===== config.mk =====
export PLATFORM = asap7
export DESIGN_NAME = led_matrix_scan_ctrl
export DESIGN_NICKNAME = d
export VERILOG_FILES = /design/src/rtl/led_pkg.sv /design/src/rtl/led_scan_timer.sv /design/src/rtl/led_matrix_scan_ctrl.sv
export SDC_FILE = /design/constraint.sdc
export NUM_CORES = 1
export LEC_CHECK = 0
export ABC_AREA = 1
export ABC_CLOCK_PERIOD_IN_PS = 1070
export BUFFER_PORTS_ARGS = -buffer_cell BUFx2_ASAP7_75t_R
export CAP_MARGIN = 20
export CORE_MARGIN = 1.5
export CORE_UTILIZATION = 55
export CORNER = TC
export CTS_CLUSTER_SIZE = 20
export DETAILED_ROUTE_END_ITERATION = 10
export GPL_ROUTABILITY_DRIVEN = 1
export HOLD_SLACK_MARGIN = 2.0
export PLACE_DENSITY = 0.79
export SETUP_SLACK_MARGIN = 20.0
export SKIP_CTS_REPAIR_TIMING = 1
export SYNTH_ARGS = -nofsm -noshare
export SYNTH_HDL_FRONTEND = slang
export SYNTH_HIERARCHICAL = 1
export SYNTH_MINIMUM_KEEP_SIZE = 0
export SYNTH_SLANG_ARGS = --single-unit
export TNS_END_PERCENT = 20

===== constraint.sdc =====
# times in ps, capacitances in fF
create_clock -name clk_i -period 1070 [get_ports clk_i]
set_clock_uncertainty 15 [all_clocks]
set_input_delay 53.5 -clock clk_i [delete_from_list [all_inputs] [get_ports clk_i]]
set_output_delay 53.5 -clock clk_i [all_outputs]
set_load 5 [all_outputs]

===== src/rtl/led_pkg.sv =====
// Shared definitions for the LED matrix scan engine.
//   mode_e  : scroll mode encodings carried on mode_i
//   wrap_add: modulo add by compare-and-wrap (operands already < n)
// Column convention: bit 0 of every column vector is the leftmost LED.
package led_pkg;

    typedef enum logic [1:0] {
        MODE_STATIC = 2'b00,
        MODE_LEFT   = 2'b01,
        MODE_RIGHT  = 2'b10,
        MODE_UP     = 2'b11
    } mode_e;

    // (a + b) mod n for a, b < n; avoids a divider for non-power-of-two sizes.
    function automatic int unsigned wrap_add(input int unsigned a,
                                             input int unsigned b,
                                             input int unsigned n);
        int unsigned s;
        s = a + b;
        return (s >= n) ? s - n : s;
    endfunction

endpackage


===== src/rtl/led_scan_timer.sv =====
// Row-scan timing for the LED matrix.
//   clk_i, rst_i      : clock, synchronous active-high reset
//   div_clr_i         : clear the frame divider (mode change)
//   row_o             : row currently being dwelt on
//   dwell_blank_o     : dwell counter is inside the anti-ghosting blank window
//   frame_first_o     : first cycle of the frame (row 0, dwell 0)
//   frame_boundary_o  : last cycle of the frame (last row, last dwell cycle)
//   scroll_tick_o     : frame boundary on which the divider wraps
module led_scan_timer #(
    parameter int unsigned ROWS         = 8,
    parameter int unsigned ROW_TICKS    = 50000,
    parameter int unsigned BLANK_CYCLES = 16,
    parameter int unsigned SCROLL_DIV   = 8
) (
    input  logic                    clk_i,
    input  logic                    rst_i,
    input  logic                    div_clr_i,
    output logic [$clog2(ROWS)-1:0] row_o,
    output logic                    dwell_blank_o,
    output logic                    frame_first_o,
    output logic                    frame_boundary_o,
    output logic                    scroll_tick_o
);

    localparam int unsigned RW   = $clog2(ROWS);
    localparam int unsigned TW   = $clog2(ROW_TICKS);
    localparam int unsigned DIVW = (SCROLL_DIV > 1) ? $clog2(SCROLL_DIV) : 1;

    logic [TW-1:0]   dwell_q, dwell_d;
    logic [RW-1:0]   row_q, row_d;
    logic [DIVW-1:0] div_q, div_d;
    logic            dwell_wrap, row_last, div_last;

    always_comb begin
        dwell_wrap       = (dwell_q == TW'(ROW_TICKS - 1));
        row_last         = (row_q == RW'(ROWS - 1));
        div_last         = (div_q == DIVW'(SCROLL_DIV - 1));
        frame_boundary_o = dwell_wrap && row_last;
        scroll_tick_o    = frame_boundary_o && div_last;
        dwell_blank_o    = (dwell_q < TW'(BLANK_CYCLES));
        frame_first_o    = (dwell_q == '0) && (row_q == '0);
        row_o            = row_q;

        dwell_d = dwell_wrap ? '0 : dwell_q + 1'b1;
        row_d   = row_q;
        if (dwell_wrap) begin
            row_d = row_last ? '0 : row_q + 1'b1;
        end
        div_d = div_q;
        if (div_clr_i) begin
            div_d = '0;
        end else if (frame_boundary_o) begin
            div_d = div_last ? '0 : div_q + 1'b1;
        end
    end

    always_ff @(posedge clk_i) begin
        if (rst_i) begin
            dwell_q <= '0;
            row_q   <= '0;
            div_q   <= '0;
        end else begin
            dwell_q <= dwell_d;
            row_q   <= row_d;
            div_q   <= div_d;
        end
    end

endmodule


===== src/rtl/led_matrix_scan_ctrl.sv =====
// Row-scan engine for a ROWS x COLS RGB LED matrix with a double-buffered
// frame store and four scroll modes.
//   clk_i, rst_i                : clock, synchronous active-high reset
//   wr_en_i, wr_row_i, wr_*_i   : write one row into the shadow bank
//   swap_i                      : request a bank swap at the next frame boundary
//   mode_i                      : 00 static, 01 left, 10 right, 11 up
//   led_row_o                   : one-hot row enable (registered)
//   led_col_{r,g,b}_o           : column data for the enabled row (registered)
//   frame_start_o               : pulse aligned with the first output of row 0
//   swap_done_o                 : pulse the cycle after the banks flip
module led_matrix_scan_ctrl #(
    parameter int unsigned ROWS         = 8,
    parameter int unsigned COLS         = 8,
    parameter int unsigned ROW_TICKS    = 50000,
    parameter int unsigned BLANK_CYCLES = 16,
    parameter int unsigned SCROLL_DIV   = 8
) (
    input  logic                    clk_i,
    input  logic                    rst_i,
    input  logic                    wr_en_i,
    input  logic [$clog2(ROWS)-1:0] wr_row_i,
    input  logic [COLS-1:0]         wr_r_i,
    input  logic [COLS-1:0]         wr_g_i,
    input  logic [COLS-1:0]         wr_b_i,
    input  logic                    swap_i,
    input  logic [1:0]              mode_i,
    output logic [ROWS-1:0]         led_row_o,
    output logic [COLS-1:0]         led_col_r_o,
    output logic [COLS-1:0]         led_col_g_o,
    output logic [COLS-1:0]         led_col_b_o,
    output logic                    frame_start_o,
    output logic                    swap_done_o
);

    import led_pkg::*;

    localparam int unsigned RW = $clog2(ROWS);
    localparam int unsigned CW = $clog2(COLS);

    logic [RW-1:0]   row;
    logic            dwell_blank, frame_first, frame_boundary, scroll_tick;

    logic            bank_sel_q, bank_sel_d;   // selects the display bank
    logic            pending_q, pending_d;
    logic            flip, mode_change, wr_ok;
    mode_e           mode_q;
    logic [CW-1:0]   coff_q, coff_d;
    logic [RW-1:0]   roff_q, roff_d;
    logic [RW-1:0]   disp_row;

    logic [ROWS-1:0] led_row_q, led_row_d;
    logic [COLS-1:0] col_r_q, col_r_d, col_g_q, col_g_d, col_b_q, col_b_d;
    logic            frame_start_q, swap_done_q;

    logic [COLS-1:0] bank_r_q [2][ROWS];
    logic [COLS-1:0] bank_g_q [2][ROWS];
    logic [COLS-1:0] bank_b_q [2][ROWS];
    logic [COLS-1:0] disp_r, disp_g, disp_b;

    led_scan_timer #(
        .ROWS        (ROWS),
        .ROW_TICKS   (ROW_TICKS),
        .BLANK_CYCLES(BLANK_CYCLES),
        .SCROLL_DIV  (SCROLL_DIV)
    ) u_timer (
        .clk_i           (clk_i),
        .rst_i           (rst_i),
        .div_clr_i       (mode_change),
        .row_o           (row),
        .dwell_blank_o   (dwell_blank),
        .frame_first_o   (frame_first),
        .frame_boundary_o(frame_boundary),
        .scroll_tick_o   (scroll_tick)
    );

    // Swap and scroll control.
    always_comb begin
        mode_change = (mode_e'(mode_i) != mode_q);
        flip        = frame_boundary && pending_q;
        bank_sel_d  = bank_sel_q ^ flip;
        // A request arriving in the flip cycle queues the next flip.
        pending_d   = flip ? swap_i : (pending_q || swap_i);

        coff_d = coff_q;
        roff_d = roff_q;
        if (mode_change) begin
            coff_d = '0;
            roff_d = '0;
        end else if (scroll_tick) begin
            case (mode_q)
                MODE_LEFT:  coff_d = (coff_q == CW'(COLS - 1)) ? '0 : coff_q + 1'b1;
                MODE_RIGHT: coff_d = (coff_q == '0) ? CW'(COLS - 1) : coff_q - 1'b1;
                MODE_UP:    roff_d = (roff_q == RW'(ROWS - 1)) ? '0 : roff_q + 1'b1;
                default:    ;
            endcase
        end
    end

    // Output mux: display-bank row chosen by row offset, columns rotated by coff.
    always_comb begin
        wr_ok     = (32'(wr_row_i) < ROWS);
        disp_row  = RW'(wrap_add(32'(row), 32'(roff_q), ROWS));
        disp_r    = bank_r_q[bank_sel_q][disp_row];
        disp_g    = bank_g_q[bank_sel_q][disp_row];
        disp_b    = bank_b_q[bank_sel_q][disp_row];
        led_row_d = '0;
        col_r_d   = '0;
        col_g_d   = '0;
        col_b_d   = '0;
        if (!dwell_blank) begin
            led_row_d = ROWS'(1) << row;
            for (int unsigned c = 0; c < COLS; c++) begin
                col_r_d[c] = disp_r[CW'(wrap_add(c, 32'(coff_q), COLS))];
                col_g_d[c] = disp_g[CW'(wrap_add(c, 32'(coff_q), COLS))];
                col_b_d[c] = disp_b[CW'(wrap_add(c, 32'(coff_q), COLS))];
            end
        end
    end

    always_ff @(posedge clk_i) begin
        if (rst_i) begin
            bank_sel_q    <= 1'b0;
            pending_q     <= 1'b0;
            mode_q        <= MODE_STATIC;
            coff_q        <= '0;
            roff_q        <= '0;
            led_row_q     <= '0;
            col_r_q       <= '0;
            col_g_q       <= '0;
            col_b_q       <= '0;
            frame_start_q <= 1'b0;
            swap_done_q   <= 1'b0;
        end else begin
            bank_sel_q    <= bank_sel_d;
            pending_q     <= pending_d;
            mode_q        <= mode_e'(mode_i);
            coff_q        <= coff_d;
            roff_q        <= roff_d;
            led_row_q     <= led_row_d;
            col_r_q       <= col_r_d;
            col_g_q       <= col_g_d;
            col_b_q       <= col_b_d;
            frame_start_q <= frame_first;
            swap_done_q   <= flip;
        end
    end

    // Writes use the pre-flip select, so a write in the flip cycle lands in
    // the bank that is about to become visible.
    always_ff @(posedge clk_i) begin
        if (rst_i) begin
            for (int unsigned k = 0; k < 2; k++) begin
                for (int unsigned j = 0; j < ROWS; j++) begin
                    bank_r_q[k][j] <= '0;
                    bank_g_q[k][j] <= '0;
                    bank_b_q[k][j] <= '0;
                end
            end
        end else if (wr_en_i && wr_ok) begin
            bank_r_q[~bank_sel_q][wr_row_i] <= wr_r_i;
            bank_g_q[~bank_sel_q][wr_row_i] <= wr_g_i;
            bank_b_q[~bank_sel_q][wr_row_i] <= wr_b_i;
        end
    end

    assign led_row_o     = led_row_q;
    assign led_col_r_o   = col_r_q;
    assign led_col_g_o   = col_g_q;
    assign led_col_b_o   = col_b_q;
    assign frame_start_o = frame_start_q;
    assign swap_done_o   = swap_done_q;

endmodule

===== asap7_excerpts/config.mk =====
# From asap7/config.mk (excerpt)
# The design's config.mk overrides what is set with ?=.
export DONT_USE_CELLS          = *x1p*_ASAP7* *xp*_ASAP7*
export DONT_USE_CELLS          += SDF* ICG*
export PLACE_DENSITY ?= 0.60
export MIN_ROUTING_LAYER       ?= M2
export MIN_CLK_ROUTING_LAYER   ?= M4
export MAX_ROUTING_LAYER       ?= M7

===== asap7_excerpts/tech.lef =====
# From asap7/lef/asap7_tech_1x_201209.lef (excerpt)
LAYER M2
  TYPE ROUTING ;
  DIRECTION HORIZONTAL ;
  WIDTH 0.018 ;
  PITCH 0.045 0.036 ;
END M2
LAYER M3
  TYPE ROUTING ;
  DIRECTION VERTICAL ;
  PITCH 0.036 ;
  WIDTH 0.018 ;
END M3
LAYER M4
  TYPE ROUTING ;
  DIRECTION HORIZONTAL ;
  PITCH 0.048 ;
  WIDTH 0.024 ;
END M4
LAYER M5
  TYPE ROUTING ;
  DIRECTION VERTICAL ;
  PITCH 0.048 ;
  WIDTH 0.024 ;
END M5
LAYER M6
  TYPE ROUTING ;
  DIRECTION HORIZONTAL ;
  PITCH 0.064 ;
  WIDTH 0.032 ;
END M6
LAYER M7
  TYPE ROUTING ;
  DIRECTION VERTICAL ;
  PITCH 0.064 ;
  WIDTH 0.032 ;
  TYPE ROUTING ;
  DIRECTION VERTICAL ;
END M7
# From asap7/lef/asap7sc7p5t_28_R_1x_220121a.lef (excerpt)
SITE asap7sc7p5t
  CLASS CORE ;
  SIZE 0.054 BY 0.270 ;
END asap7sc7p5t

===== asap7_excerpts/setRC.tcl =====
# From asap7/setRC.tcl (excerpt)
# kohm/um and fF/um, for estimates until the routed wires are extracted.
set_layer_rc -layer M2 -resistance 4.62311E-02 -capacitance 1.84542E-01
set_layer_rc -layer M3 -resistance 3.63251E-02 -capacitance 1.53955E-01
set_layer_rc -layer M4 -resistance 2.03083E-02 -capacitance 1.89434E-01
set_layer_rc -layer M5 -resistance 1.93005E-02 -capacitance 1.71593E-01
set_layer_rc -layer M6 -resistance 1.18619E-02 -capacitance 1.76146E-01
set_layer_rc -layer M7 -resistance 1.25311E-02 -capacitance 1.47030E-01
set_wire_rc -signal -resistance 3.23151E-02 -capacitance 1.73323E-01
set_wire_rc -clock -resistance 5.13971E-02 -capacitance 1.44549E-01

===== asap7_excerpts/cells.lib =====
/* An excerpt, not the whole library; the values are those that the flow read. Cells: for some kinds
   of gate, the type with the most instances after synthesis of the first run. It also covers part
   of the worst setup path after synthesis of the first run. Delay tables are given for some arcs of
   that path, cut to the rows and columns near its slews and loads. Where several tables fit an
   arc's edges, the slowest sets its delay; tables that set no delay on this path are left out.
   Units and nominal conditions, the same in each file, are given once. Other cells, attributes and
   tables are omitted. */
/* asap7/lib/NLDM/asap7sc7p5t_INVBUF_RVT_TT_nldm_220122.lib.gz */
library (asap7sc7p5t_INVBUF_RVT_TT_nldm_211120) {
  delay_model : table_lookup;
  capacitive_load_unit (1,ff);
  leakage_power_unit : "1pW";
  time_unit : "1ps";
  voltage_unit : "1V";
  nom_temperature : 25;
  nom_voltage : 0.7;
  operating_conditions (PVT_0P7V_25C) {
    process : 1;
    temperature : 25;
    voltage : 0.7;
  }
  lu_table_template (delay_template_7x7_x1) {
    variable_1 : input_net_transition;
    variable_2 : total_output_net_capacitance;
  }
  cell (BUFx6f_ASAP7_75t_R) {
    area : 0.1458;
    pin (Y) {
      direction : output;
      function : "A";
      max_capacitance : 184.32;
      timing () {
        related_pin : "A";
        timing_sense : positive_unate;
        timing_type : combinational;
        cell_fall (delay_template_7x7_x1) {
          index_1 ("5, 10, 20, 40");
          index_2 ("5.76, 11.52, 23.04");
          values ( \
            "18.1043, 21.8641, 28.5753", \
            "19.9362, 23.7036, 30.4251", \
            "23.4789, 27.2467, 33.9522", \
            "29.6023, 33.501, 40.2615" \
          );
        }
      }
    }
    pin (A) {
      direction : input;
      capacitance : 1.20287;
    }
  }
  cell (INVx1_ASAP7_75t_R) {
    area : 0.04374;
    leakage_power () {
      value : 51.1588;
    }
    pin (Y) {
      direction : output;
      function : "!A";
      max_capacitance : 46.08;
      timing () {
        related_pin : "A";
        timing_sense : negative_unate;
        timing_type : combinational;
        cell_rise (delay_template_7x7_x1) {
          index_1 ("10, 20, 40, 80");
          index_2 ("2.88, 5.76, 11.52");
          values ( \
            "17.3129, 28.738, 51.4415", \
            "21.1646, 32.4575, 55.0418", \
            "28.2361, 39.9619, 62.513", \
            "38.7407, 54.3196, 77.9532" \
          );
        }
      }
    }
    pin (A) {
      direction : input;
      capacitance : 0.619928;
    }
  }
}
/* asap7/lib/NLDM/asap7sc7p5t_OA_RVT_TT_nldm_211120.lib.gz */
library (asap7sc7p5t_OA_RVT_TT_nldm_211120) {
  lu_table_template (delay_template_7x7_x1) {
    variable_1 : input_net_transition;
    variable_2 : total_output_net_capacitance;
  }
  cell (OAI21x1_ASAP7_75t_R) {
    area : 0.11664;
    leakage_power () {
      value : 140.085;
    }
    pin (Y) {
      direction : output;
      function : "(!A1 * !A2) + (!B)";
      max_capacitance : 46.08;
      timing () {
        related_pin : "A1";
        timing_sense : negative_unate;
        timing_type : combinational;
        cell_fall (delay_template_7x7_x1) {
          index_1 ("20, 40");
          index_2 ("0.72, 1.44");
          values ( \
            "10.4612, 12.9974", \
            "12.9795, 16.0822" \
          );
        }
      }
    }
    pin (A1) {
      direction : input;
      capacitance : 1.1124;
    }
    pin (A2) {
      direction : input;
      capacitance : 0.952497;
    }
    pin (B) {
      direction : input;
      capacitance : 1.25069;
    }
  }
}
/* asap7/lib/NLDM/asap7sc7p5t_SEQ_RVT_TT_nldm_220123.lib */
library (asap7sc7p5t_SEQ_RVT_TT_nldm_220123) {
  lu_table_template (delay_template_7x7) {
    variable_1 : input_net_transition;
    variable_2 : total_output_net_capacitance;
  }
  cell (DFFHQNx1_ASAP7_75t_R) {
    area : 0.2916;
    leakage_power () {
      value : 229.737;
    }
    pin (QN) {
      direction : output;
      function : "IQN";
      max_capacitance : 46.08;
      timing () {
        related_pin : "CLK";
        timing_sense : non_unate;
        timing_type : rising_edge;
        cell_rise (delay_template_7x7) {
          index_1 ("5, 10");
          index_2 ("1.44, 2.88");
          values ( \
            "51.7585, 59.6949", \
            "53.4897, 61.4278" \
          );
        }
      }
    }
    pin (CLK) {
      direction : input;
      capacitance : 0.474736;
    }
    pin (D) {
      direction : input;
      capacitance : 0.558822;
    }
    ff (IQN,IQNN) {
      clocked_on : "CLK";
      next_state : "!D";
    }
  }
}
/* asap7/lib/NLDM/asap7sc7p5t_SIMPLE_RVT_TT_nldm_211120.lib.gz */
library (asap7sc7p5t_SIMPLE_RVT_TT_nldm_211120) {
  lu_table_template (delay_template_7x7_x1) {
    variable_1 : input_net_transition;
    variable_2 : total_output_net_capacitance;
  }
  cell (FAx1_ASAP7_75t_R) {
    area : 0.20412;
    pin (CON) {
      direction : output;
      function : "(!A * !B) + (!A * !CI) + (!B * !CI)";
      max_capacitance : 46.08;
      timing () {
        related_pin : "CI";
        timing_sense : negative_unate;
        timing_type : combinational;
        when : "(!A * B)";
        cell_rise (delay_template_7x7_x1) {
          index_1 ("10, 20, 40");
          index_2 ("1.44, 2.88");
          values ( \
            "25.8776, 37.3081", \
            "28.9828, 40.3977", \
            "35.5839, 47.0042" \
          );
        }
      }
    }
    pin (SN) {
      direction : output;
      function : "(A * B * !CI) + (A * !B * CI) + (!A * B * CI) + (!A * !B * !CI)";
      max_capacitance : 46.08;
    }
    pin (A) {
      direction : input;
      capacitance : 1.82696;
    }
    pin (B) {
      direction : input;
      capacitance : 1.99671;
    }
    pin (CI) {
      direction : input;
      capacitance : 1.49446;
    }
  }
  cell (NAND2x1_ASAP7_75t_R) {
    area : 0.08748;
    leakage_power () {
      value : 91.2355;
    }
    pin (Y) {
      direction : output;
      function : "(!A) + (!B)";
      max_capacitance : 46.08;
      timing () {
        related_pin : "B";
        timing_sense : negative_unate;
        timing_type : combinational;
        cell_rise (delay_template_7x7_x1) {
          index_1 ("10, 20, 40, 80");
          index_2 ("0.72, 1.44");
          values ( \
            "10.162, 13.1686", \
            "13.3084, 16.7799", \
            "17.7759, 22.5123", \
            "24.1527, 30.6965" \
          );
        }
      }
    }
    pin (A) {
      direction : input;
      capacitance : 0.990183;
    }
    pin (B) {
      direction : input;
      capacitance : 0.990331;
    }
  }
  cell (NOR2x1_ASAP7_75t_R) {
    area : 0.08748;
    leakage_power () {
      value : 82.0628;
    }
    pin (Y) {
      direction : output;
      function : "(!A * !B)";
      max_capacitance : 46.08;
      timing () {
        related_pin : "B";
        timing_sense : negative_unate;
        timing_type : combinational;
        cell_fall (delay_template_7x7_x1) {
          index_1 ("10, 20, 40");
          index_2 ("1.44, 2.88");
          values ( \
            "11.5417, 16.4448", \
            "14.8341, 19.867", \
            "19.5744, 26.2043" \
          );
        }
      }
    }
    pin (A) {
      direction : input;
      capacitance : 1.00136;
    }
    pin (B) {
      direction : input;
      capacitance : 1.01718;
    }
  }
}

Word level (Yosys, flattened, before mapping)
Memories as Yosys holds them, arrays and structs flattened. A register that Yosys moved wholly into a read port is not among the register bits.
Index checks and enable logic that the tools add are counted.
{"block": "totals", "reg_bits": 66, "ramBits": 384, "input_bits": 33, "out_inout_bits": 34, "word_cells": 185, "mem_count": 3}
{"block": "op_classes", "add_sub_neg": 23, "magnitude_cmp": 21, "n_eq_ne": 9, "shifts": 1, "mux": 92, "n_bitwise": 4, "n_reduce_logical": 18}
{"memory": "bank_b_q", "words": 2, "word_bits": 64, "read_ports": 1, "rd_clocked_by_memory_dff": 1, "write_ports": 2, "line": "led_matrix_scan_ctrl.sv:57", "text": "logic [COLS-1:0] bank_b_q [2][ROWS];"}
{"memory": "bank_g_q", "words": 2, "word_bits": 64, "read_ports": 1, "rd_clocked_by_memory_dff": 1, "write_ports": 2, "line": "led_matrix_scan_ctrl.sv:56", "text": "logic [COLS-1:0] bank_g_q [2][ROWS];"}
{"memory": "bank_r_q", "words": 2, "word_bits": 64, "read_ports": 1, "rd_clocked_by_memory_dff": 1, "write_ports": 2, "line": "led_matrix_scan_ctrl.sv:55", "text": "logic [COLS-1:0] bank_r_q [2][ROWS];"}
{"cell": "64-bit 2-to-1 mux", "n": 7}
{"cell": "64-bit OR reduction", "n": 3}
{"cell": "1-bit binary-select mux with 3-bit select", "n": 24}
{"cell": "8-bit binary-select mux with 3-bit select", "n": 3}
{"cell": "8-bit 2-to-1 mux", "n": 7}
{"cell": "3-bit 2-to-1 mux", "n": 14}
{"cell": "4-bit greater-or-equal comparator, second input constant", "n": 10}
{"cell": "1-bit 2-to-1 mux", "n": 35}
{"cell": "3-bit by 4-bit < comparator with 1-bit output, second input constant", "n": 8}
{"cell": "3-bit by 1-bit subtractor with 3-bit output, second input constant", "n": 10}
{"cell": "8-bit demux with 3-bit select", "n": 1}
{"cell": "16-bit by 1-bit adder with 16-bit output, second input constant", "n": 1}
{"cell": "3-bit by 3-bit adder with 4-bit output, first input constant", "n": 4}
{"cell": "16-bit == test, second input constant", "n": 1}
{"cell": "16-bit logical NOT", "n": 1}
{"cell": "16-bit by 5-bit < comparator with 1-bit output, second input constant", "n": 1}
{"cell": "3-bit by 1-bit adder with 3-bit output, second input constant", "n": 4}
{"cell": "3-bit == test, second input constant", "n": 4}
{"cell": "2-bit by 3-bit adder with 4-bit output, first input constant", "n": 2}
{"cell": "3-bit inverter with 4-bit output", "n": 2}
{"cell": "1-bit by 3-bit << shifter with 8-bit output, first input constant", "n": 1}
{"cell": "3-bit logical NOT", "n": 2}
{"cell": "3-bit case mux with 2 select lines", "n": 1}
{"cell": "2-bit OR reduction", "n": 3}
{"cell": "other kinds (13)", "n": 19}

Longest topological paths before layout
Gate-level depths: netlist of the first run.
{"block": "logic_depth", "depth_word": 9, "depth_mapped": 16}

By module
The synthesis of the first run kept the hierarchy.
{"module": "led_matrix_scan_ctrl", "n_inst": 1, "cells_per_inst": 2523, "area_each_um2": 317.042, "seq_area_each_um2": 124.805}
{"module": "led_scan_timer", "n_inst": 1, "cells_per_inst": 138, "area_each_um2": 18.371, "seq_area_each_um2": 6.415}

Worst setup path after synthesis of the first run
No wires, ideal clock.
{"block": "synth_path", "path_kind": "register to register", "start": "register u_timer.row_q[0] (netlist: u_timer/row_o[0])", "end": "register col_b_q[7] (netlist: led_col_b_o[7])", "setup_ps": 21.3, "t_arrival_ps": 405.6, "required_time_ps": 1033.7, "slack_ps": 628.2, "stages_incl_launch_ff": 17, "path_buffers": 3, "period_less_slack_ps": 441.8, "cell_sequence": "DFFHQNx1 -> INVx2 -> INVx1 -> NOR2x1 -> FAx1 -> BUFx6f -> BUFx6f -> BUFx3 -> NAND2x1 -> OAI21x1 -> OAI21x1 -> NOR2x1 -> NOR2x1 -> OAI21x1 -> AOI21x1 -> OAI21x1 -> AOI21x1"}
{"block": "synth_between", "elab_chain_cells": 9, "elab_cells_between_ends": 10}
{"item": "start, declared", "line": "led_scan_timer.sv:30", "text": "logic [RW-1:0] row_q, row_d;"}
{"item": "start signal, assigned", "line": "led_scan_timer.sv:64", "text": "row_q <= row_d;"}
{"item": "3-bit by 3-bit adder with 4-bit output *", "line": "led_pkg.sv:19", "text": "s = a + b;"}
{"item": "4-bit greater-or-equal comparator / 3-bit by 1-bit subtractor with 3-bit output (equally long branches)", "line": "led_pkg.sv:20", "text": "return (s >= n) ? s - n : s;"}
{"item": "3-bit 2-to-1 mux *", "line": "led_pkg.sv:20"}
{"item": "3-bit inverter with 4-bit output (implied by the code) *", "line": "led_matrix_scan_ctrl.sv:105", "text": "disp_b = bank_b_q[bank_sel_q][disp_row];"}
{"item": "8-bit binary-select mux with 3-bit select *", "line": "led_matrix_scan_ctrl.sv:105"}
{"item": "8-bit 2-to-1 mux (implied by the code) * (2 in a row)", "line": "led_matrix_scan_ctrl.sv:105"}
{"item": "1-bit binary-select mux with 3-bit select *", "line": "led_matrix_scan_ctrl.sv:115", "text": "col_b_d[c] = disp_b[CW'(wrap_add(c, 32'(coff_q), COLS))];"}
{"item": "1-bit 2-to-1 mux (implied by the code) *", "line": "led_matrix_scan_ctrl.sv:115"}
{"item": "end signal, assigned", "line": "led_matrix_scan_ctrl.sv:142", "text": "col_b_q <= col_b_d;"}
{"item": "end, declared", "line": "led_matrix_scan_ctrl.sv:52", "text": "logic [COLS-1:0] col_r_q, col_r_d, col_g_q, col_g_d, col_b_q, col_b_d;"}
Every way passes the cells marked *; elsewhere a longest branch is shown, timed or not. The select of a mux whose other input is x is not followed.
A chain may end at the register's enable or synchronous reset.

Final worst setup path of the first run
{"block": "layout_path", "start": "register u_timer.row_q[0] (netlist: u_timer/row_o[0])", "end": "register col_b_q[0] (netlist: led_col_b_o[0])"}
Same word-level chain as after synthesis.

Use of the excerpt's cells after synthesis of the first run
{"lib_cell": "DFFHQNx1", "n": 450, "total_area_um2": 131.220}
{"lib_cell": "OAI21x1", "n": 368, "total_area_um2": 42.924}
{"lib_cell": "NOR2x1", "n": 351, "total_area_um2": 30.705}
{"lib_cell": "INVx1", "n": 342, "total_area_um2": 14.959}
{"lib_cell": "NAND2x1", "n": 218, "total_area_um2": 19.071}
{"lib_cell": "BUFx6f", "n": 12, "total_area_um2": 1.750}
{"lib_cell": "FAx1", "n": 1, "total_area_um2": 0.204}
{"lib_cell": "types not in the excerpt (28)", "n": 919, "total_area_um2": 94.580}
{"lib_cell": "all cells", "n": 2661, "total_area_um2": 335.413}

Slew, load and delay along the worst setup path after synthesis of the first run
No wires, ideal clock.
{"block": "synth_launch", "path_kind": "register to register", "launch_clk_at_ps": 0.0}
{"lib_cell": "DFFHQNx1", "arc": "CLK->QN", "edge_in_out": "rise->rise", "input_slew_ps": 0.0, "fanout": 3, "load_cap_fF": 2.74, "arc_delay_ps": 57.2, "t_out_ps": 57.2}
{"lib_cell": "INVx2", "arc": "A->Y", "edge_in_out": "rise->fall", "input_slew_ps": 35.9, "fanout": 9, "load_cap_fF": 7.01, "arc_delay_ps": 25.2, "t_out_ps": 82.4}
{"lib_cell": "INVx1", "arc": "A->Y", "edge_in_out": "fall->rise", "input_slew_ps": 30.2, "fanout": 5, "load_cap_fF": 3.23, "arc_delay_ps": 26.2, "t_out_ps": 108.6}
{"lib_cell": "NOR2x1", "arc": "B->Y", "edge_in_out": "rise->fall", "input_slew_ps": 34.3, "fanout": 1, "load_cap_fF": 1.49, "arc_delay_ps": 18.5, "t_out_ps": 127.0}
{"lib_cell": "FAx1", "arc": "CI->CON", "edge_in_out": "fall->rise", "input_slew_ps": 24.1, "fanout": 1, "load_cap_fF": 1.52, "arc_delay_ps": 31.0, "t_out_ps": 158.0}
{"lib_cell": "FAx1", "arc": "CON->SN", "edge_in_out": "rise->fall", "input_slew_ps": 50.0, "fanout": 1, "load_cap_fF": 1.20, "arc_delay_ps": 23.3, "t_out_ps": 181.3}
{"lib_cell": "BUFx6f", "arc": "A->Y", "edge_in_out": "fall->fall", "input_slew_ps": 39.9, "fanout": 7, "load_cap_fF": 6.58, "arc_delay_ps": 30.1, "t_out_ps": 211.4}
{"lib_cell": "BUFx6f", "arc": "A->Y", "edge_in_out": "fall->fall", "input_slew_ps": 13.2, "fanout": 10, "load_cap_fF": 6.95, "arc_delay_ps": 21.8, "t_out_ps": 233.2}
{"lib_cell": "BUFx3", "arc": "A->Y", "edge_in_out": "fall->fall", "input_slew_ps": 12.6, "fanout": 10, "load_cap_fF": 9.90, "arc_delay_ps": 30.0, "t_out_ps": 263.3}
{"lib_cell": "NAND2x1", "arc": "B->Y", "edge_in_out": "fall->rise", "input_slew_ps": 26.5, "fanout": 1, "load_cap_fF": 1.25, "arc_delay_ps": 17.6, "t_out_ps": 280.9}
{"lib_cell": "OAI21x1", "arc": "B->Y", "edge_in_out": "rise->fall", "input_slew_ps": 22.0, "fanout": 1, "load_cap_fF": 0.95, "arc_delay_ps": 13.6, "t_out_ps": 294.5}
{"lib_cell": "OAI21x1", "arc": "A2->Y", "edge_in_out": "fall->rise", "input_slew_ps": 16.9, "fanout": 1, "load_cap_fF": 0.96, "arc_delay_ps": 14.4, "t_out_ps": 308.9}
{"lib_cell": "NOR2x1", "arc": "A->Y", "edge_in_out": "rise->fall", "input_slew_ps": 21.0, "fanout": 1, "load_cap_fF": 1.00, "arc_delay_ps": 15.0, "t_out_ps": 323.9}
{"lib_cell": "NOR2x1", "arc": "A->Y", "edge_in_out": "fall->rise", "input_slew_ps": 14.9, "fanout": 2, "load_cap_fF": 1.90, "arc_delay_ps": 17.1, "t_out_ps": 341.1}
{"lib_cell": "OAI21x1", "arc": "A2->Y", "edge_in_out": "rise->fall", "input_slew_ps": 22.5, "fanout": 2, "load_cap_fF": 1.92, "arc_delay_ps": 15.4, "t_out_ps": 356.5}
{"lib_cell": "AOI21x1", "arc": "A2->Y", "edge_in_out": "fall->rise", "input_slew_ps": 27.6, "fanout": 2, "load_cap_fF": 2.22, "arc_delay_ps": 22.0, "t_out_ps": 378.5}
{"lib_cell": "OAI21x1", "arc": "A1->Y", "edge_in_out": "rise->fall", "input_slew_ps": 33.1, "fanout": 1, "load_cap_fF": 0.96, "arc_delay_ps": 13.1, "t_out_ps": 391.6}
{"lib_cell": "AOI21x1", "arc": "A2->Y", "edge_in_out": "fall->rise", "input_slew_ps": 23.4, "fanout": 1, "load_cap_fF": 0.56, "arc_delay_ps": 14.0, "t_out_ps": 405.6}
{"block": "synth_path_end", "t_arrival_ps": 405.6, "required_time_ps": 1033.7, "slack_ps": 628.2}

==> impl_metrics.yaml, run 1 <==
place:
  placement.io_buffers: 66
  placed_cell_area_um2: 329
  finalWeightedCongestion: 0.599
  post-place-ws_ps: 399
  place_hpwl_um: 4890
synthesis:
  netlist_top_cells_area: "DFFHQNx1_ASAP7_75t_R (39%), OAI21x1_ASAP7_75t_R (13%), NOR2x1_ASAP7_75t_R (9.2%)"
  synthXorXnorAreaFrac: 0.00917
  synthesis.instances: 2661
  synth.yosys.warnings: 33
  yosysSeqAreaShare: 0.391
  synth.lib_cells_used.distinct: 35
  synth-adder-area-share: 0.000609
  synth_simple_gate_area_share: 0.195
  syn-num-nets: 2695
  ys_async_sr_fraction: 0
  ys_ff_latch: 450
  synth_top_area_frac: 0.391
  synthDominantAreaCellType: "DFFHQNx1_ASAP7_75t_R"
  netlist_area_um2: 335
  synth_comb_area_leader: "compound AO/OA/AOI/OAI gates"
  yosys_most_used_dff: "DFFHQNx1_ASAP7_75t_R"
  synth-compound-area-share: 0.303
  postSynthAreaPerCell_um2: 0.126
setup_path:
  reg2reg_setup_slack_ps: 341
  critical_path.endpoint_type: "register"
  timing.critical_path.slowest_cell_delay_ps: 113
  cp_top_family: "buffers and inverters"
  worstPathRequired_ps: 1128
  cpMaxStageDelayCell: "FAx1_ASAP7_75t_R"
  r2r-end: "led_col_b_o[0]"
  worst_ep_arrival_time_ps: 787
  path_max_fanout: 120
  setup.worst_path.class: "register to register"
  critPathBufInv: 4
  worst-r2r-cell-count: 15
  crit_start: "u_timer/row_o[0]"
  timing.rr.start: "u_timer/row_o[0]"
  timing.critical_path.cells: "INVx2 -> INVx1 -> NOR2x1 -> FAx1 -> BUFx10 -> BUFx3 -> NAND2x1 -> OAI21x1 -> NOR2x1 -> OAI21x1 -> NOR2x1 -> OAI21x1 -> AOI21x1 -> OAI21x1 -> AOI21x1"
  critical-path-top-cell-by-count: "OAI21x1_ASAP7_75t_R"
  setup.worst_path.start_class: "register"
  path_depth: 15
detailed_routing:
  dr_total_vias: 23700
  vias_per_cell: 8.41
  drt_pass1_iterations: 4
  drt_iter0_drc: 614
  routed_wire_length_per_instance_um: 2.76
  wirelength_m2_um: 2600
  drt-total-wl_um: 7760
  m3_wirelength_um: 3920
  wl_m4_um: 1030
  detail_route.drc_violations: 0
  postRouteAntennaNets: 0
layout:
  final_common_cell: "DFFHQNx1_ASAP7_75t_R"
  design_area_um2: 344
  drive_above_1_share: 0.116
  num-nets-final: 2654
  antenna_cells_inserted: 0
  area.growth.synth_to_final_pct: 2.46
  count_of_filler_cells_inserted_in_the_layout: 2903
  area.sequential_um2: 131
  most-common-layout-cells: "DFFHQNx1_ASAP7_75t_R (449), OAI21x1_ASAP7_75t_R (368), NOR2x1_ASAP7_75t_R (351), INVx1_ASAP7_75t_R (341), NAND2x1_ASAP7_75t_R (218)"
  multiInputGateArea_um2: 170
min_path:
  hold_crit_class: "input pin to register"
  worstHoldPathCells: 3
  hold_start: "wr_r_i[4]"
  endpoint_of_the_worst_hold_timing_path: "bank_r_q[0][36]"
power:
  finalPower_w: 0.000937
  leakage_nw: 314
  vdd_drop_max_v: 0.00174
  power_per_cell_area_mw_per_mm2: 2730
floorplan:
  die_h_um: 27.7
  rows: 91
  floorplan.io_pins: 67
  start_util: 0.553
  floorplan.core_area_um2: 606
  dieArea_um2: 767
  die_boundary_width_um: 27.7
grt:
  globalRoute.totalOverflow: 0
  number_of_global_route_vias_before_repair: 20700
  globalRouteTotalUtil: 0.116
  first_pass_grt_wire_length_um: 11400
  grt_max_degree: 159
sta:
  slew-limit-headroom: -0.0115
  slew_viol_final: 21
  period_share: 0.681
  setup-tns-final_ps: 0
  final-hold-violation-count: 0
  timing.hold.ws_ps: 2.21
  layout_setup_ws_ps: 341
  worstMarginPinSlew_ps: 324
  max_freq_ghz: 1.37
  setup_violations_final: 0
  rsz0062_at_grt: "false"
  period_minus_slack_ps: 729
clock_tree:
  clkLatencyLatePin_ps: 99
  cts_root_buf: "BUFx8_ASAP7_75t_R"
  cts-root-to-sink-buffers: 3
  clkSinkCount: 450
  cts_made_buffers: 26
  cts_tree: "done"
  clk_pin_slew_ps: 19
  cts-htree-levels: 1
status:
  violations_in_the_final_reports: "max-slew violations"
  status: "complete, but fails checks"
flow_run:
  drv_cap: 0
-- per-layer routing --
metal / up-vias / track usage
M1: 8787 / -
M2: 13000 / 0.266
M3: 1732 / 0.248
M4: 181 / 0.0252
M5: 2 / 0.0220
M6: 2 / 0
M7: - / 0
-- through the flow --
stage | cells | utilization
2_1_floorplan | 2661 | -
3_3_place_gp | 2708 | 0.543
3_5_place_dp | 2708 | 0.543
4_1_cts | 2747 | 0.558
5_1_grt | 2813 | 0.567
6_report | 2813 | 0.567
-- tightest hold or removal path: cells and delay by family --
family	cells	cell delay (ps)
compound gates	1	30
buf+inv	2	47
-- synthesized netlist by cell type, types with 8 or more instances --
library cell / n
AO21x1_ASAP7_75t_R: 177
OAI21x1_ASAP7_75t_R: 368
DFFHQNx1_ASAP7_75t_R: 450
AOI21x1_ASAP7_75t_R: 77
INVx1_ASAP7_75t_R: 342
BUFx4f_ASAP7_75t_R: 11
AND3x1_ASAP7_75t_R: 61
AND2x2_ASAP7_75t_R: 69
BUFx2_ASAP7_75t_R: 149
NOR2x1_ASAP7_75t_R: 351
AO32x1_ASAP7_75t_R: 216
BUFx3_ASAP7_75t_R: 43
NAND3x1_ASAP7_75t_R: 8
XOR2x2_ASAP7_75t_R: 14
BUFx6f_ASAP7_75t_R: 12
NAND2x1_ASAP7_75t_R: 218
AOI211x1_ASAP7_75t_R: 48
-- registers in the layout, summed over array words and instances, names as in the netlist --
register and flops:
pending_q 1, mode_q 2, swap_done_o 1, led_col_b_o 8, frame_start_o 1, bank_r_q 128, bank_g_q 128, u_timer/row_o 3
roff_q 3, bank_sel_q 1, coff_q 3, led_col_g_o 8, u_timer/dwell_q 16, led_col_r_o 8, u_timer/div_q 3, bank_b_q 128
led_row_o 8
-- layout make-up --
cell class	instances	area share
Multi-Input combinational cell	1640	0.495
Clock buffer	39	0.0271
Timing Repair Buffer	152	0.0352
Tap cell	182	0.0154
Inverter	350	0.0453
Sequential cell	450	0.382
-- kinds of logic after synthesis --
group | count (synthesis)
buffers and inverters | 571
DFF | 450
xor gates and xnor gates | 19
AOI/OAI and AO/OA | 892
adders and majority gates | 1
and+or+nand+nor | 728
-- worst max-delay path by stage --
stage	slack, ps	to
CTS	389	led_col_b_o[0]
finish	341	led_col_b_o[0]
global route	324	led_col_b_o[0]
global placement	419	led_col_g_o[0]
detailed placement	399	led_col_g_o[0]
floorplan	628	led_col_b_o[7]
-- power breakdown --
part	switching, W	internal (W)	leakage [nW]
Clock	0.000168	0.000179	14.2
Sequential	0.00000955	0.000515	99.4
Combinational	0.0000416	0.0000239	200
Total	0.000219	0.000718	314
Note: power is estimated with default switching activity, not from simulation.
==> run 2: changes to the inputs <==
Settings changed: ABC_CLOCK_PERIOD_IN_PS 1070 to 585, PLACE_DENSITY 0.79 to 0.82.
Clock period 1070 ps to 585 ps, I/O delays scaled along.
==> impl_metrics.yaml, run 2 (same netlist as run 1, synthesis figures left out) <==
sta:
  slew-limit-headroom: 0.254
  setup_violations_final: 9
  worstMarginPinSlew_ps: 239
  slew_viol_final: 0
  layout_setup_ws_ps: -9.86
  rsz0062_at_grt: "false"
  final-hold-violation-count: 0
  period_share: 1.02
  period_minus_slack_ps: 595
  max_freq_ghz: 1.68
layout:
  drive_above_1_share: 0.142
  num-nets-final: 2727
  registers_with_the_most_flip_flops: "bank_b_q x128, bank_g_q x128, bank_r_q x128"
  most-common-layout-cells: "DFFHQNx1_ASAP7_75t_R (449), OAI21x1_ASAP7_75t_R (368), NOR2x1_ASAP7_75t_R (351), INVx1_ASAP7_75t_R (340), AO32x1_ASAP7_75t_R (216)"
  area.growth.synth_to_final_pct: 4.60
  antenna_cells_inserted: 0
  final_common_cell: "DFFHQNx1_ASAP7_75t_R"
  stdcell_count: 2887
  final_core_utilization: 0.579
place:
  placement.io_buffers: 66
  place_hpwl_um: 5240
  finalWeightedCongestion: 0.616
  placed_cells_incl_taps: 2734
clock_tree:
  clk_pin_slew_ps: 17
  cts-root-to-sink-buffers: 3
  cts-htree-levels: 1
  cts_made_buffers: 26
  clkSinkCount: 450
  clkLatencyLatePin_ps: 102
  cts_tree: "done"
  cts_root_buf: "BUFx8_ASAP7_75t_R"
grt:
  grt_max_degree: 149
  number_of_global_route_vias_before_repair: 21100
  globalRouteTotalUtil: 0.120
  use_m2: 0.267
  gr-max-usage-layer: "M2"
  globalRoute.totalOverflow: 0
  first_pass_grt_wire_length_um: 11800
  grtUsagem4: 0.0332
  use_m3: 0.254
floorplan:
  floorplan.core_area_um2: 606
  floorplan.io_pins: 67
  start_util: 0.553
  die_boundary_width_um: 27.7
  die_h_um: 27.7
  dieArea_um2: 767
  rows: 91
setup_path:
  setup.worst_path.start_class: "register"
  critical_path.endpoint_type: "register"
  cpMaxStageDelayCell: "DFFHQNx1_ASAP7_75t_R"
  critical-path-top-cell-by-count: "OAI21x1_ASAP7_75t_R"
  worst_ep_arrival_time_ps: 657
  timing.critical_path.cells: "INVx3 -> INVx2 -> NOR2x1 -> FAx1 -> BUFx6f -> BUFx24 -> NAND2x1 -> OAI21x1 -> OAI21x1 -> OAI21x1 -> NOR2x1 -> OAI21x1 -> AOI21x1 -> OAI21x1 -> AOI21x1"
  path_max_fanout: 69
  reg2reg_setup_slack_ps: -10
  worst-r2r-cell-count: 15
  timing.rr.start: "u_timer/row_o[0]"
  worstPathRequired_ps: 647
  setup.worst_path.class: "register to register"
  r2r-end: "led_col_g_o[4]"
  timing.critical_path.slowest_cell_delay_ps: 62
detailed_routing:
  vias_per_cell: 8.41
  drt_pass1_iterations: 5
  drt-total-wl_um: 8150
  dr_total_vias: 24300
  drt_iter0_drc: 605
  routed_wire_length_per_instance_um: 2.82
  m3_wirelength_um: 4120
  detail_route.drc_violations: 0
  wirelength_m2_um: 2560
  wl_m4_um: 1120
  postRouteAntennaNets: 0
flow_run:
  drv_cap: 0
min_path:
  hold_crit_class: "input pin to register"
  worstHoldPathCells: 5
  hold_start: "wr_b_i[4]"
  endpoint_of_the_worst_hold_timing_path: "bank_b_q[1][4]"
power:
  vdd_drop_max_v: 0.00279
  leakage_nw: 327
  power_per_cell_area_mw_per_mm2: 4900
status:
  violations_in_the_final_reports: "negative setup slack"
  status: "complete, but fails checks"
[run 2: layer usage]
layer / vias up / part of all wire
M2: 13200 / 0.31
M3: 1954 / 0.51
M6: 0 / 0.00037
M4: 244 / 0.14
M5: 2 / 0.042
M7: - / 0
M1: 8934 / -
[run 2: power breakdown]
part | internal (W) | switching [W]
clock | 0.000323 | 0.000309
combinational | 0.0000486 | 0.0000789
sequential | 0.000942 | 0.0000179
[run 2: per-stage QoR]
step / instance area (um2) / hold slack (ps) / TNS [ps] / total power, W / setup WS (ps)
after CTS: 342 / -65.0 / 0 / 0.00170 / 17.9
after floorplan: 335 / 21.3 / 0 / 0.00109 / 143
after global placement: 333 / 42.6 / 0 / 0.00110 / 47.4
final: 351 / 4.49 / -58.1 / 0.00172 / -9.86
after global routing: 351 / 3.52 / 0 / 0.00175 / 21.7
after detailed placement: 333 / 42.1 / 0 / 0.00110 / 31.7
[run 2: how the worst max path moves through the flow]
stage / from / endpoint / slack [ps] / depth (start not counted)
CTS: u_timer/row_o[0] / led_col_r_o[4] / 18 / 14
floorplan: u_timer/row_o[0] / led_col_b_o[7] / 143 / 16
finish: u_timer/row_o[0] / led_col_g_o[4] / -10 / 15
global route: u_timer/row_o[0] / led_col_r_o[4] / 22 / 14
global placement: u_timer/row_o[0] / led_col_r_o[2] / 47 / 14
detailed placement: u_timer/row_o[0] / led_col_r_o[4] / 32 / 14
[run 2: layout make-up]
class	count	area, um2
repair buffers	225	19.0
clock buffers	40	9.26
fillers	2770	255
inverters	350	15.6
flip-flops and latches	450	131
multi-input cells	1640	170
well taps	182	5.31
[run 2: worst max-delay path: cells and delay by family (launching register included)]
family | cells | cell delay [ps]
compound gates | 7 | 138
fa+ha+maj | 1 | 55
buf+inv | 4 | 120
flops | 1 | 62
simple gates | 3 | 94
==> run 3: changes to the inputs <==
Settings changed: CAP_MARGIN 20 to 40, CORE_UTILIZATION 55 to 57, PLACE_DENSITY 0.82 to 0.84.
==> impl_metrics.yaml, run 3 (same netlist as run 1, synthesis figures left out) <==
grt:
  globalRoute.totalOverflow: 0
  globalRouteTotalUtil: 0.120
  first_pass_grt_wire_length_um: 11400
  number_of_global_route_vias_before_repair: 20500
  grt_max_degree: 96
layout:
  most-common-layout-cells: "DFFHQNx1_ASAP7_75t_R (449), OAI21x1_ASAP7_75t_R (368), NOR2x1_ASAP7_75t_R (351), INVx1_ASAP7_75t_R (340), AO32x1_ASAP7_75t_R (216)"
  area.sequential_um2: 131
  final_common_cell: "DFFHQNx1_ASAP7_75t_R"
  num-nets-final: 2721
  multiInputGateArea_um2: 171
  count_of_filler_cells_inserted_in_the_layout: 2730
  drive_above_1_share: 0.140
  registers_with_the_most_flip_flops: "bank_b_q x128, bank_g_q x128, bank_r_q x128"
  area.growth.synth_to_final_pct: 4.32
  antenna_cells_inserted: 0
  stdcell_count: 2875
status:
  status: "complete, no violations"
sta:
  period_minus_slack_ps: 585
  period_share: 1.00
  setup_violations_final: 0
  slew_viol_final: 0
  final-hold-violation-count: 0
  rsz0062_at_grt: "false"
  slew-limit-headroom: 0.150
  setup-tns-final_ps: 0
  worstMarginPinSlew_ps: 272
  max_freq_ghz: 1.71
detailed_routing:
  routed_wire_length_per_instance_um: 2.74
  wl_m4_um: 1260
  postRouteAntennaNets: 0
  m3_wirelength_um: 3900
  drt-total-wl_um: 7880
  dr_total_vias: 24300
  drt_iter0_drc: 650
  vias_per_cell: 8.46
  drt_pass1_iterations: 4
  detail_route.drc_violations: 0
  wirelength_m2_um: 2520
  top_layer_used: "M6"
place:
  placed_cells_incl_taps: 2730
  place_hpwl_um: 5100
  placement.io_buffers: 66
  finalWeightedCongestion: 0.598
setup_path:
  setup.worst_path.class: "register to register"
  path_max_fanout: 62
  critical_path.endpoint_type: "register"
  crit_start: "u_timer/row_o[0]"
  reg2reg_setup_slack_ps: 0.01
  worst-r2r-cell-count: 15
  setup.worst_path.start_class: "register"
  r2r-end: "led_col_r_o[5]"
  worst_ep_arrival_time_ps: 646
  timing.rr.start: "u_timer/row_o[0]"
  worstPathRequired_ps: 646
clock_tree:
  clkLatencyLatePin_ps: 100
  clk_pin_slew_ps: 16
  cts_made_buffers: 26
  cts-root-to-sink-buffers: 3
  cts_tree: "done"
  cts-htree-levels: 1
  clkSinkCount: 450
  cts_root_buf: "BUFx8_ASAP7_75t_R"
floorplan:
  floorplan.core_area_um2: 581
  start_util: 0.577
  rows: 89
  die_h_um: 27.3
  floorplan.io_pins: 67
  die_boundary_width_um: 27.3
  dieArea_um2: 743
power:
  leakage_nw: 326
  power_per_cell_area_mw_per_mm2: 4880
  vdd_drop_max_v: 0.00262
min_path:
  hold_crit_class: "input pin to register"
  worstHoldPathCells: 5
  hold_start: "wr_b_i[4]"
  endpoint_of_the_worst_hold_timing_path: "bank_b_q[1][44]"
flow_run:
  drv_cap: 0
## run 3: cell count changes in the layout (fill, tap and decap cells not counted), sizes merged
cell / change
CKINVDC: +1
BUF: -9
## run 3: area by class of cell
| cell class | count | share of cell area |
|---|---|---|
| multi-input cells | 1640 | 0.487 |
| flip-flops and latches | 450 | 0.375 |
| repair buffers | 219 | 0.0517 |
| inverters | 350 | 0.0446 |
| clock buffers | 37 | 0.0256 |
| well taps | 178 | 0.0148 |
| clock inverters | 1 | 0.000917 |
## run 3: worst max-delay path by stage
stage / to / slack, ps / cells after the start
after detailed placement: led_col_g_o[1] / 62 / 15
after floorplan: led_col_b_o[7] / 143 / 16
after global placement: led_col_r_o[3] / 71 / 15
after CTS: led_col_b_o[5] / 49 / 16
final: led_col_r_o[5] / 0.01 / 15
after global routing: led_col_r_o[5] / 12 / 15
## run 3: metrics by stage
stage               hold WS (ps)  instance area (um2)  total power, W  setup WS, ps   util
floorplan                   21.3                  335         0.00109           143      -
global placement            43.7                  332         0.00110          71.2  0.572
detailed placement          42.6                  332         0.00110          61.7  0.572
CTS                        -63.1                  342         0.00169          48.6  0.588
global route                3.73                  350         0.00173          11.8  0.602
finish                      6.32                  350         0.00171        0.0150  0.602
## run 3: critical path, stage by stage, from the launching register on
cell                  delay (ps)
DFFHQNx1_ASAP7_75t_R          64
INVx2_ASAP7_75t_R             29
INVx2_ASAP7_75t_R             21
NOR2x1_ASAP7_75t_R            16
FAx1_ASAP7_75t_R              56
BUFx6f_ASAP7_75t_R            34
BUFx10_ASAP7_75t_R            35
NAND2x2_ASAP7_75t_R           47
OAI21x1_ASAP7_75t_R           19
NOR2x1_ASAP7_75t_R            21
OAI21x1_ASAP7_75t_R           20
NOR2x1_ASAP7_75t_R            28
OAI21x1_ASAP7_75t_R           19
AOI21x1_ASAP7_75t_R           26
OAI21x1_ASAP7_75t_R           17
AOI21x1_ASAP7_75t_R           17
## run 3: power by group
part | internal (W) | switching (W)
Clock | 0.000316 | 0.000307
Sequential | 0.000942 | 0.0000175
Combinational | 0.0000465 | 0.0000773
Total | 0.00130 | 0.000402
## run 3: per-layer routing
metal,vias to the layer above,global-route usage
M1,8921,-
M2,13100,0.276
M3,2086,0.251
M4,191,0.0335
M5,2,0.0240
M6,0,0
M7,-,0
